==> src/rtl/threshold_accelerator.sv <==
// Binarises a word-packed greyscale image in a single-port RAM: reads source words from the lower
// region, thresholds four pixels per word and writes the result word to the upper region.
module threshold_accelerator #(
   parameter int NUM_WORDS = 25344,
   parameter int OUT_BASE  = 25344
) (
   input  logic        clk,
   input  logic        reset_n,
   input  logic        start,
   input  logic [7:0]  threshold,
   output logic        en,
   output logic        we,
   output logic [15:0] addr,
   output logic [31:0] dataW,
   input  logic [31:0] dataR,
   output logic        busy,
   output logic        finish,
   output logic [16:0] white_count
);

   if (NUM_WORDS < 1 || NUM_WORDS > 32768 || OUT_BASE < NUM_WORDS ||
       OUT_BASE + NUM_WORDS > 65536) begin : g_bad_params
      $error("threshold_accelerator: result region must follow the source region inside 64K words");
   end

   localparam logic [15:0] LAST_IDX = 16'(NUM_WORDS - 1);
   localparam logic [15:0] OUT_BASE_W = 16'(OUT_BASE);

   typedef enum logic [1:0] {
      S_IDLE,
      S_READ,
      S_WRITE,
      S_DONE
   } state_t;

   state_t      state_q, state_d;
   logic [15:0] idx_q, idx_d;
   logic [7:0]  thr_q, thr_d;
   logic [16:0] white_q, white_d;
   logic [3:0]  lane_hit;
   logic [31:0] bin_word;
   logic [2:0]  hit_count;

   // Pixel j lives in bits 8j+7:8j; a lane at or above the threshold becomes white.
   for (genvar gi = 0; gi < 4; gi++) begin : g_lane
      assign lane_hit[gi] = (dataR[8*gi +: 8] >= thr_q);
      assign bin_word[8*gi +: 8] = {8{lane_hit[gi]}};
   end

   assign hit_count = {2'b00, lane_hit[0]} + {2'b00, lane_hit[1]} +
                      {2'b00, lane_hit[2]} + {2'b00, lane_hit[3]};

   always_ff @(posedge clk or negedge reset_n) begin
      if (!reset_n) begin
         state_q <= S_IDLE;
         idx_q   <= '0;
         thr_q   <= '0;
         white_q <= '0;
      end else begin
         state_q <= state_d;
         idx_q   <= idx_d;
         thr_q   <= thr_d;
         white_q <= white_d;
      end
   end

   always_comb begin
      state_d = state_q;
      idx_d   = idx_q;
      thr_d   = thr_q;
      white_d = white_q;
      en      = 1'b0;
      we      = 1'b0;
      addr    = '0;
      dataW   = '0;
      case (state_q)
         S_IDLE: begin
            if (start) begin
               thr_d   = threshold;
               idx_d   = '0;
               white_d = '0;
               state_d = S_READ;
            end
         end
         S_READ: begin
            en      = 1'b1;
            addr    = idx_q;
            state_d = S_WRITE;
         end
         S_WRITE: begin
            // dataR here is the registered result of the preceding READ cycle.
            en      = 1'b1;
            we      = 1'b1;
            addr    = OUT_BASE_W + idx_q;
            dataW   = bin_word;
            white_d = white_q + {14'd0, hit_count};
            if (idx_q == LAST_IDX) begin
               state_d = S_DONE;
            end else begin
               idx_d   = idx_q + 16'd1;
               state_d = S_READ;
            end
         end
         S_DONE: begin
            if (!start) state_d = S_IDLE;
         end
         default: state_d = S_IDLE;
      endcase
   end

   assign busy        = (state_q == S_READ) || (state_q == S_WRITE);
   assign finish      = (state_q == S_DONE);
   assign white_count = white_q;

endmodule
==> config.mk <==
export PLATFORM = asap7
export DESIGN_NAME = threshold_accelerator
export DESIGN_NICKNAME = d
export VERILOG_FILES = /design/src/rtl/threshold_accelerator.sv
export SDC_FILE = /design/constraint.sdc
export NUM_CORES = 1
export LEC_CHECK = 0
export BUFFER_PORTS_ARGS = -buffer_cell BUFx2_ASAP7_75t_R
export CAP_MARGIN = 20
export CORE_ASPECT_RATIO = 1.1
export CORE_MARGIN = 1
export CORE_UTILIZATION = 35
export CORNER = TC
export CTS_CLUSTER_DIAMETER = 40
export DETAILED_ROUTE_END_ITERATION = 10
export PLACE_DENSITY_LB_ADDON = 0.25
export SETUP_SLACK_MARGIN = 10.0
export SYNTH_ARGS = -nofsm -noshare
export SYNTH_HDL_FRONTEND = slang
export SYNTH_SLANG_ARGS = --single-unit
==> constraint.sdc <==
# times in ps, capacitances in fF
create_clock -name clk -period 1360 [get_ports clk]
set_input_delay 204 -clock clk [delete_from_list [all_inputs] [get_ports clk]]
set_output_delay 204 -clock clk [all_outputs]
set_load 1 [all_outputs]
==> results_dict.tcl, run 1 <==
set metrics [dict create \
    status "complete, no violations" \
    crit_path_frequent_cell "INVx1" \
    final_cell_mix "BUFx2, DFFASRHQNx1, TIEHIx1, INVx1, AO21x1" \
    pin_count 112 \
    htreeDepth 2 \
    final_common_cell "BUFx2" \
    fin_nets 545 \
    grt_max_degree 44 \
    hold_viol_final 0 \
    min_period_ps 756 \
    synth-seq-area-share_pct 32.7 \
    synth_cell_types 36 \
    synth_comb_area_leader "compound AO/OA/AOI/OAI gates" \
    relSlewSlack_pct 39.8 \
    synthSimpleGateAreaFrac_pct 22.5 \
    power_switching_mw 0.0765 \
    synth_area_leaders "DFFASRHQNx1, BUFx2, AO21x1, NOR2x1, AND3x1" \
    worstSetupPathType "reg2out" \
    synth_compound_area_share_pct 29.3 \
    vias 3946 \
    vdd_ir_drop_max_mv 0.728 \
    io_buffers 111 \
    cp.required_ps 1156 \
    cts_sinks 43 \
    grt_pass1_vias 3717 \
    multiInputGateArea_um2 27.5 \
    hold_path.class "reg2reg" \
    synth_flop_cell "DFFASRHQNx1" \
    start_util_pct 35.4 \
    power_frac_seq_pct 32.9 \
    hpwl_um 885 \
    first_iter_violations 95 \
    gp_congestion 0.537 \
    grt_pass1_wl_um 1800 \
    yosysWarnings 1 \
    pwr_density_cell_mw_per_mm2 2910 \
    setup_viol 0 \
    final_cells 592 \
    drt_first_pass_iters 3 \
    synth-adder-area-share_pct 2.02 \
    drive_gt1_share_pct 40.2 \
    syn_area_per_cell_um2 0.126 \
    endpoint_kind "output port" \
    synth_xor_area_share_pct 1.29 \
    rows 46 \
    cts_tree "built" \
    clockRootBuffer "BUFx4" \
    p_clk_share_pct 12.1 \
    crit_arrival_ps 552 \
    netlist_instances 396 \
    finalMaxSlewViolations 0 \
    postCtsHoldBufs 0 \
    syn_to_final_growth_pct 18.4 \
    tightest_slew_ps 193 \
    cts_made_buffers 5 \
    gr-total-overflow 0 \
    synth_top_cell_by_area "DFFASRHQNx1" \
    drc 0 \
    netlist_area_um2 49.8 \
    drt-vias-per-instance 6.67 \
    cts_max_path_buffers 2 \
    timing.hold.ws_ps 57.7 \
    synthArstFlopShare_pct 100 \
    p_leak_nw 45.5 \
    fp.dieH_um 14.5 \
    rsz0062_at_grt "no" \
    setup.worst_path.start_class "flip-flop" \
    post-cts-setup-buffers 0 \
    min_period_over_period_pct 55.6 \
    swShare_pct 44.5 \
    fp.dieW_um 13.4 \
    crit_family "buffers and inverters" \
    clk_pin_slew_ps 26 \
    intPower_mw 0.0953 \
    ys_seq_elements 43 \
    path_cells "INVx1, NAND2x1, INVx1, OA211x2, AO221x1, BUFx2" \
    dp_cells 584 \
    wl_per_cell_um 1.91 \
    wl_um 1130 \
    grt_util_all_layers_pct 7.12 \
    critPathSlowestCell "INVx1" \
    max-cap-violations 0 \
    finalClockSkew_ps 3.50 \
    regArea_um2 16.3 \
    fp.dieArea_um2 194 \
    n_antenna_cell 0 \
    coreArea_um2 141 \
    yosysTopAreaCellShare_pct 32.7 \
    crit_path_max_incr_delay_ps 113 \
    ctsResizeCount 0 \
    power_frac_comb_pct 55.0 \
    ant_nets 0 \
    crit_fanout 28 \
    fmax_ghz 1.32 \
    finalPower_mw 0.172 \
    nFillCells 740 \
    fin_setup_tns_ps 0 \
    crit_buf_inv 3 \
    clk_latency_ps 58 \
]
-- cells by family after synthesis --
family / count (synthesis)
other cells: 1
flops: 43
compound gates: 120
fa+ha+maj: 6
xor+xnor: 4
simple gates: 123
buf+inv: 99
-- routing by layer --
layer  part of all wire [%]  track usage [%]  wire length [µm]  vias to the layer above
M1                        -                -                 -                     1529
M2                       36             14.1               409                     2124
M3                       50             15.0               566                      232
M4                      9.4             3.30               106                       61
M5                      4.3             2.14                49                        0
M6                        0                0                 0                        0
M7                        0                0                 0                        -
-- cell type report --
| cell class | instances | share of cell area (%) |
|---|---|---|
| well taps | 92 | 4.55 |
| multi-input cells | 253 | 46.6 |
| tie cells | 43 | 3.19 |
| clock buffers | 6 | 0.988 |
| repair buffers | 111 | 13.7 |
| clock inverters | 2 | 0.247 |
| inverters | 42 | 3.11 |
| flip-flops and latches | 43 | 27.6 |
-- flip-flops by register name, summed over array words and instances (netlist names) --
signal,cells
white_count,17
idx_q,16
state_q,2
thr_q,8
-- Yosys cell counts, types with 2 or more instances --
cell and instances:
XNOR2x2 4, AO221x1 4, MAJx2 3, OAI21x1 13, NAND2x1 6, AO32x1 2
OR4x1 14, AOI21x1 4, AND2x2 10, BUFx3 2, AND4x1 3, AO222x2 4
OA31x2 4, OA222x2 3, OA21x2 14, OA221x2 2, OR5x1 3, AO21x1 39
NOR2x1 27, OA22x2 6, AO22x1 7, AO31x2 3, OR2x2 16, DFFASRHQNx1 43
BUFx2 55, INVx1 42, AND3x1 22, OR3x1 19, OAI22x1 2, FAx1 3
OA211x2 11, AND5x1 2
-- metrics by stage --
| step | area [µm²] | util [%] | setup slack, ps |
|---|---|---|---|
| floorplan | 51.7 | - | 663 |
| global placement | 58.3 | 41.4 | 629 |
| detailed placement | 58.3 | 41.4 | 623 |
| CTS | 59.0 | 41.9 | 601 |
| global route | 59.0 | 41.9 | 578 |
| finish | 59.0 | 41.9 | 604 |
-- power groups by stage --
stage	clock (mW)	combinational (mW)	sequential, mW
6_report	0.0209	0.0944	0.0565
5_1_grt	0.0227	0.0997	0.0579
2_1_floorplan	0	0.0930	0.0452
3_3_place_gp	0	0.0937	0.0575
4_1_cts	0.0216	0.0951	0.0568
3_5_place_dp	0	0.0949	0.0576
-- worst paths after layout --
path                                startpoint  cells past startpoint  slack [ps]              end
max in group asynchronous              reset_n                      1        1141        idx_q[11]
min in group asynchronous              reset_n                      1         181         idx_q[4]
worst max register to register        thr_q[1]                     13         734  white_count[16]
worst min register to register  white_count[0]                      1          58   white_count[0]
worst min-delay path            white_count[0]                      1          58   white_count[0]
worst max-delay path                state_q[1]                      6         604         dataW[1]
Note: power is estimated with default switching activity, not from simulation.
==> run 2: changes to the inputs <==
--- a/config.mk
+++ b/config.mk
@@ -5,6 +5,7 @@
 export SDC_FILE = /design/constraint.sdc
 export NUM_CORES = 1
 export LEC_CHECK = 0
+export ABC_AREA = 1
 export BUFFER_PORTS_ARGS = -buffer_cell BUFx2_ASAP7_75t_R
 export CAP_MARGIN = 20
 export CORE_ASPECT_RATIO = 1.1
==> constraint.sdc (replaced) <==
# times in ps, capacitances in fF
create_clock -name clk -period 630 [get_ports clk]
set_input_delay 94.5 -clock clk [delete_from_list [all_inputs] [get_ports clk]]
set_output_delay 94.5 -clock clk [all_outputs]
set_load 1 [all_outputs]
==> results_dict.tcl, run 2 <==
set metrics [dict create \
    synth-seq-area-share_pct 32.1 \
    synth_most_common_cell "DFFASRHQNx1" \
    syn_area_per_cell_um2 0.131 \
    worstSetupPathType "reg2reg" \
    power_switching_mw 0.208 \
    wl_m2_um 432 \
    vdd_ir_drop_max_mv 1.50 \
    syn_to_final_growth_pct 19.8 \
    pwr_density_cell_mw_per_mm2 7140 \
    synth_cell_types 45 \
    cts_tree "built" \
    intPower_mw 0.226 \
    ctsResizeCount 0 \
    swShare_pct 48.0 \
    final_cells 598 \
    final_cell_mix "BUFx2, DFFASRHQNx1, TIEHIx1, INVx1, NOR2x1" \
    cts_made_buffers 5 \
    netlist_instances 387 \
    yosys-top-cells-count "DFFASRHQNx1, BUFx2, INVx1, NOR2x1, AO21x1" \
    hold_viol_final 0 \
    synthArstFlopShare_pct 100 \
    clockRootBuffer "BUFx4" \
    grt_pass1_vias 3561 \
    ys_seq_elements 43 \
    gr-max-usage-layer "M2" \
    crit_arrival_ps 576 \
    p_clk_share_pct 9.8 \
    yosysTopAreaCellShare_pct 32.1 \
    coreArea_um2 142 \
    postCtsHoldBufs 0 \
    hold_path.class "in2reg" \
    crit_path_max_incr_delay_ps 92 \
    start_util_pct 35.7 \
    endpoint_kind "flip-flop" \
    ant_nets 0 \
    synth_flop_cell "DFFASRHQNx1" \
    drt-vias-per-instance 6.27 \
    grt_use_m4_pct 2.18 \
    setup.worst_path.start_class "flip-flop" \
    final_common_cell "BUFx2" \
    route.m4.wl_um 105 \
    p_leak_nw 45.2 \
    fp.dieW_um 13.5 \
    yosysWarnings 1 \
    timing.hold.ws_ps 55.0 \
    finalClockSkew_ps 3.55 \
    min_period_over_period_pct 84.8 \
    rsz0062_at_grt "no" \
    fin_nets 552 \
    synth_area_leaders "DFFASRHQNx1, NOR2x1, BUFx2, AO21x1, XOR2x2" \
    fp.dieH_um 14.6 \
    grt_use_m3_pct 13.8 \
    crit_fanout 9 \
    post-cts-setup-buffers 0 \
    clk_pin_slew_ps 24 \
    dp_cells 591 \
    m3_length_um 513 \
    wl_um 1090 \
    htreeDepth 2 \
    gr-total-overflow 0 \
    netlist_area_um2 50.7 \
    status "complete, no violations" \
    min_period_ps 534 \
    clk_latency_ps 57 \
    drt_first_pass_iters 3 \
    drc 0 \
    setup_viol 0 \
    pin_count 112 \
    grt_max_degree 44 \
    first_iter_violations 103 \
    synth_top_cell_by_area "DFFASRHQNx1" \
    cp.required_ps 671 \
    crit_path_frequent_cell "NAND2x2" \
    n_antenna_cell 0 \
    rows 46 \
    relSlewSlack_pct 36.7 \
    critPathSlowestCell "DFFASRHQNx1" \
    gp_congestion 0.552 \
    drive_gt1_share_pct 42.3 \
    grt_util_all_layers_pct 6.75 \
    io_buffers 111 \
    wl_per_cell_um 1.82 \
    power_frac_comb_pct 65.9 \
    grt_pass1_wl_um 1730 \
    cts_sinks 43 \
    power_frac_seq_pct 24.3 \
    grt_use_m2_pct 15.0 \
    path_cells "AND2x2, OR5x1, AO21x1, NAND2x2, FAx1, INVx1, FAx1, INVx2, AO21x1, NAND2x2, NOR2x2, NAND2x2, NOR2x2, NAND2x2, XOR2x1, AO22x2" \
    crit_family "simple AND/OR/NAND/NOR gates" \
    largest_reg_flops 17 \
    cts_max_path_buffers 2 \
    crit_buf_inv 2 \
    fp.dieArea_um2 197 \
    finalMaxSlewViolations 0 \
    fmax_ghz 1.87 \
    max-cap-violations 0 \
    vias 3747 \
    fin_setup_tns_ps 0 \
    tightest_slew_ps 202 \
    hpwl_um 872 \
]
-- run 2: logic make-up after synthesis --
family | count (synthesis) | share of synthesized area [%]
fa+ha+maj | 11 | 3.28
compound gates | 87 | 19.7
buf+inv | 90 | 11.2
simple gates | 132 | 26.3
flops | 43 | 32.1
other cells | 1 | 0.0862
xor+xnor | 23 | 7.33
-- run 2: layout make-up --
| type | instances | area (µm²) |
|---|---|---|
| fillers | 750 | 81.4 |
| multi-input cells | 253 | 28.7 |
| flip-flops and latches | 43 | 16.3 |
| repair buffers | 115 | 8.44 |
| well taps | 92 | 2.68 |
| inverters | 45 | 2.08 |
| tie cells | 43 | 1.88 |
| clock buffers | 6 | 0.583 |
| clock inverters | 1 | 0.0729 |
-- run 2: worst paths after layout --
path	from	endpoint	slack (ps)	cells after the start
setup / recovery	thr_q[4]	white_count[10]	96	16
hold / removal	threshold[1]	thr_q[1]	55	2
setup reg to reg	thr_q[4]	white_count[10]	96	16
hold reg to reg	white_count[13]	white_count[13]	57	1
max in group asynchronous	reset_n	idx_q[5]	517	1
min in group asynchronous	reset_n	white_count[10]	70	1
-- run 2: per-layer routing --
| metal | up-vias | share of wire (%) |
|---|---|---|
| M1 | 1435 | - |
| M2 | 2059 | 40 |
| M3 | 213 | 47 |
| M4 | 40 | 9.6 |
| M5 | 0 | 3.5 |
| M6 | 0 | 0 |
| M7 | - | 0 |
-- run 2: power by group through the flow --
stage          logic, mW  registers, mW  clock network (mW)
3_3_place_gp       0.286          0.108                   0
5_1_grt            0.303          0.107              0.0461
6_report           0.286          0.106              0.0426
3_5_place_dp       0.288          0.107                   0
4_1_cts            0.289          0.106              0.0440
2_1_floorplan      0.268         0.0914                   0
-- run 2: worst register-to-register path: stages (launching register included) --
cell,delay [ps]
DFFASRHQNx1,92
AND2x2,39
OR5x1,46
AO21x1,29
NAND2x2,17
FAx1,42
INVx1,19
FAx1,34
INVx2,20
AO21x1,30
NAND2x2,24
NOR2x2,19
NAND2x2,24
NOR2x2,20
NAND2x2,19
XOR2x1,23
AO22x2,22
-- run 2: metrics by stage --
| step | power, mW | cell area (µm²) | setup WS [ps] | util, % |
|---|---|---|---|---|
| 2_1_floorplan | 0.359 | 52.6 | 95.3 | - |
| 3_3_place_gp | 0.394 | 60.1 | 57.8 | 42.3 |
| 3_5_place_dp | 0.395 | 60.1 | 55.7 | 42.3 |
| 4_1_cts | 0.439 | 60.8 | 94.0 | 42.7 |
| 5_1_grt | 0.456 | 60.8 | 69.0 | 42.7 |
| 6_report | 0.434 | 60.8 | 95.7 | 42.7 |
==> run 3: changes to the inputs <==
==> constraint.sdc (replaced) <==
# times in ps, capacitances in fF
create_clock -name clk -period 550 [get_ports clk]
set_input_delay 82.5 -clock clk [delete_from_list [all_inputs] [get_ports clk]]
set_output_delay 82.5 -clock clk [all_outputs]
set_load 1 [all_outputs]
==> results_dict.tcl, run 3 (synthesis results as in run 2) <==
set metrics [dict create \
    pin_count 112 \
    grt_pass1_wl_um 1710 \
    crit_arrival_ps 554 \
    drt_first_pass_iters 3 \
    hold_path.class "in2reg" \
    relSlewSlack_pct 36.9 \
    fp.dieH_um 14.6 \
    worstSetupPathType "reg2reg" \
    crit_fanout 3 \
    p_leak_nw 46.4 \
    finalClockSkew_ps 3.85 \
    htreeDepth 2 \
    route.m4.wl_um 107 \
    setup.worst_path.start_class "flip-flop" \
    fp.dieW_um 13.5 \
    rows 46 \
    placed_area_um2 60.6 \
    ant_nets 0 \
    dp_cells 597 \
    hold_viol_final 0 \
    cts_max_path_buffers 2 \
    cp.required_ps 588 \
    first_iter_violations 98 \
    endpoint_kind "flip-flop" \
    wl_per_cell_um 1.77 \
    r2r_end "white_count[14]" \
    max-cap-violations 0 \
    vias 3770 \
    syn_to_final_growth_pct 21.4 \
    wl_um 1070 \
    n_antenna_cell 0 \
    reg2regPathDepth 17 \
    fp.dieArea_um2 197 \
    io_buffers 111 \
    crit_end "white_count[14]" \
    crit_path_start "thr_q[7]" \
    finalMaxSlewViolations 0 \
    design_area_um2 61.6 \
    cts_tree "built" \
    hpwl_um 868 \
    grt_pass1_vias 3683 \
    clockRootBuffer "BUFx4" \
    gp_congestion 0.556 \
    final_cell_mix "BUFx2, DFFASRHQNx1, TIEHIx1, INVx1, NOR2x1" \
    coreArea_um2 142 \
    setup_viol 0 \
    cts_made_buffers 5 \
    final_common_cell "BUFx2" \
    status "complete, no violations" \
    rrSetupSlack_ps 34 \
    grt_max_degree 44 \
    min_period_ps 516 \
    clk_pin_slew_ps 26 \
    worstReg2RegStart "thr_q[7]" \
    drive_gt1_share_pct 43.1 \
    min_period_over_period_pct 93.9 \
    drc 0 \
    finalPower_mw 0.516 \
    fmax_ghz 1.94 \
    grt_util_all_layers_pct 6.73 \
    largest_reg_flops 17 \
    pwr_density_cell_mw_per_mm2 8380 \
    final_cells 605 \
    rsz0062_at_grt "no" \
    clk_latency_ps 58 \
    start_util_pct 35.7 \
    drt-vias-per-instance 6.23 \
    fin_nets 558 \
    gr-total-overflow 0 \
    wl_m2_um 418 \
    m3_length_um 507 \
    tightest_slew_ps 202 \
    timing.hold.ws_ps 42.0 \
    vdd_ir_drop_max_mv 2.01 \
    cts_sinks 43 \
]
[run 3: how the worst min path moves through the flow]
stage,start,to,slack [ps],cells past startpoint
6_report,threshold[6],thr_q[6],42,2
5_1_grt,threshold[2],thr_q[2],39,2
4_1_cts,threshold[6],thr_q[6],41,2
3_5_place_dp,white_count[0],white_count[0],56,1
3_3_place_gp,white_count[0],white_count[0],56,1
2_1_floorplan,white_count[0],white_count[0],54,1
[run 3: cell type report]
| cell class | instances | area [µm²] |
|---|---|---|
| well taps | 92 | 2.68 |
| repair buffers | 121 | 9.00 |
| clock buffers | 8 | 0.933 |
| tie cells | 43 | 1.88 |
| fillers | 758 | 80.6 |
| flip-flops and latches | 43 | 16.3 |
| inverters | 45 | 2.08 |
| multi-input cells | 253 | 28.7 |
[run 3: through the flow]
stage | setup slack, ps | TNS (ps) | util, %
after global placement | -3.60 | -3.60 | 42.6
final | 33.5 | 0 | 43.3
after global routing | 12.4 | 0 | 43.3
after CTS | 20.1 | 0 | 43.3
after floorplan | 25.9 | 0 | -
after detailed placement | -9.01 | -13.0 | 42.6
[run 3: routing by layer]
| metal | global-route usage (%) | share of wire, % |
|---|---|---|
| M7 | 0 | 0 |
| M6 | 0 | 0 |
| M5 | 2.05 | 3.6 |
| M4 | 2.30 | 10 |
| M3 | 13.7 | 47 |
| M2 | 14.8 | 39 |
[run 3: power by group]
| part | switching (mW) | total, mW | leakage [nW] | internal (mW) |
|---|---|---|---|---|
| registers | 0.0228 | 0.112 | 6.44 | 0.0891 |
| logic | 0.186 | 0.343 | 38.8 | 0.158 |
| clock network | 0.0302 | 0.0606 | 1.14 | 0.0304 |
| total | 0.239 | 0.516 | 46.4 | 0.277 |
[run 3: critical path: stages, from the launching register on]
cell and delay, ps:
DFFASRHQNx1 66, XNOR2x2 40, NOR2x1 16, INVx1 10, OR5x1 41, AO21x1 29
NAND2x2 17, FAx1 40, INVx1 18, FAx1 23, INVx2 19, FAx1 25
INVx1 21, NAND2x1 13, OR3x1 32, OR5x1 45, XOR2x2 30, OAI22x1 12
[run 3: repair_timing]
| action | in CTS | in global routing |
|---|---|---|
| setup endpoints to repair | 0 | 2 |
| resized for setup | 0 | 1 |
| hold buffers | 0 | 0 |
| setup buffers | 0 | 0 |
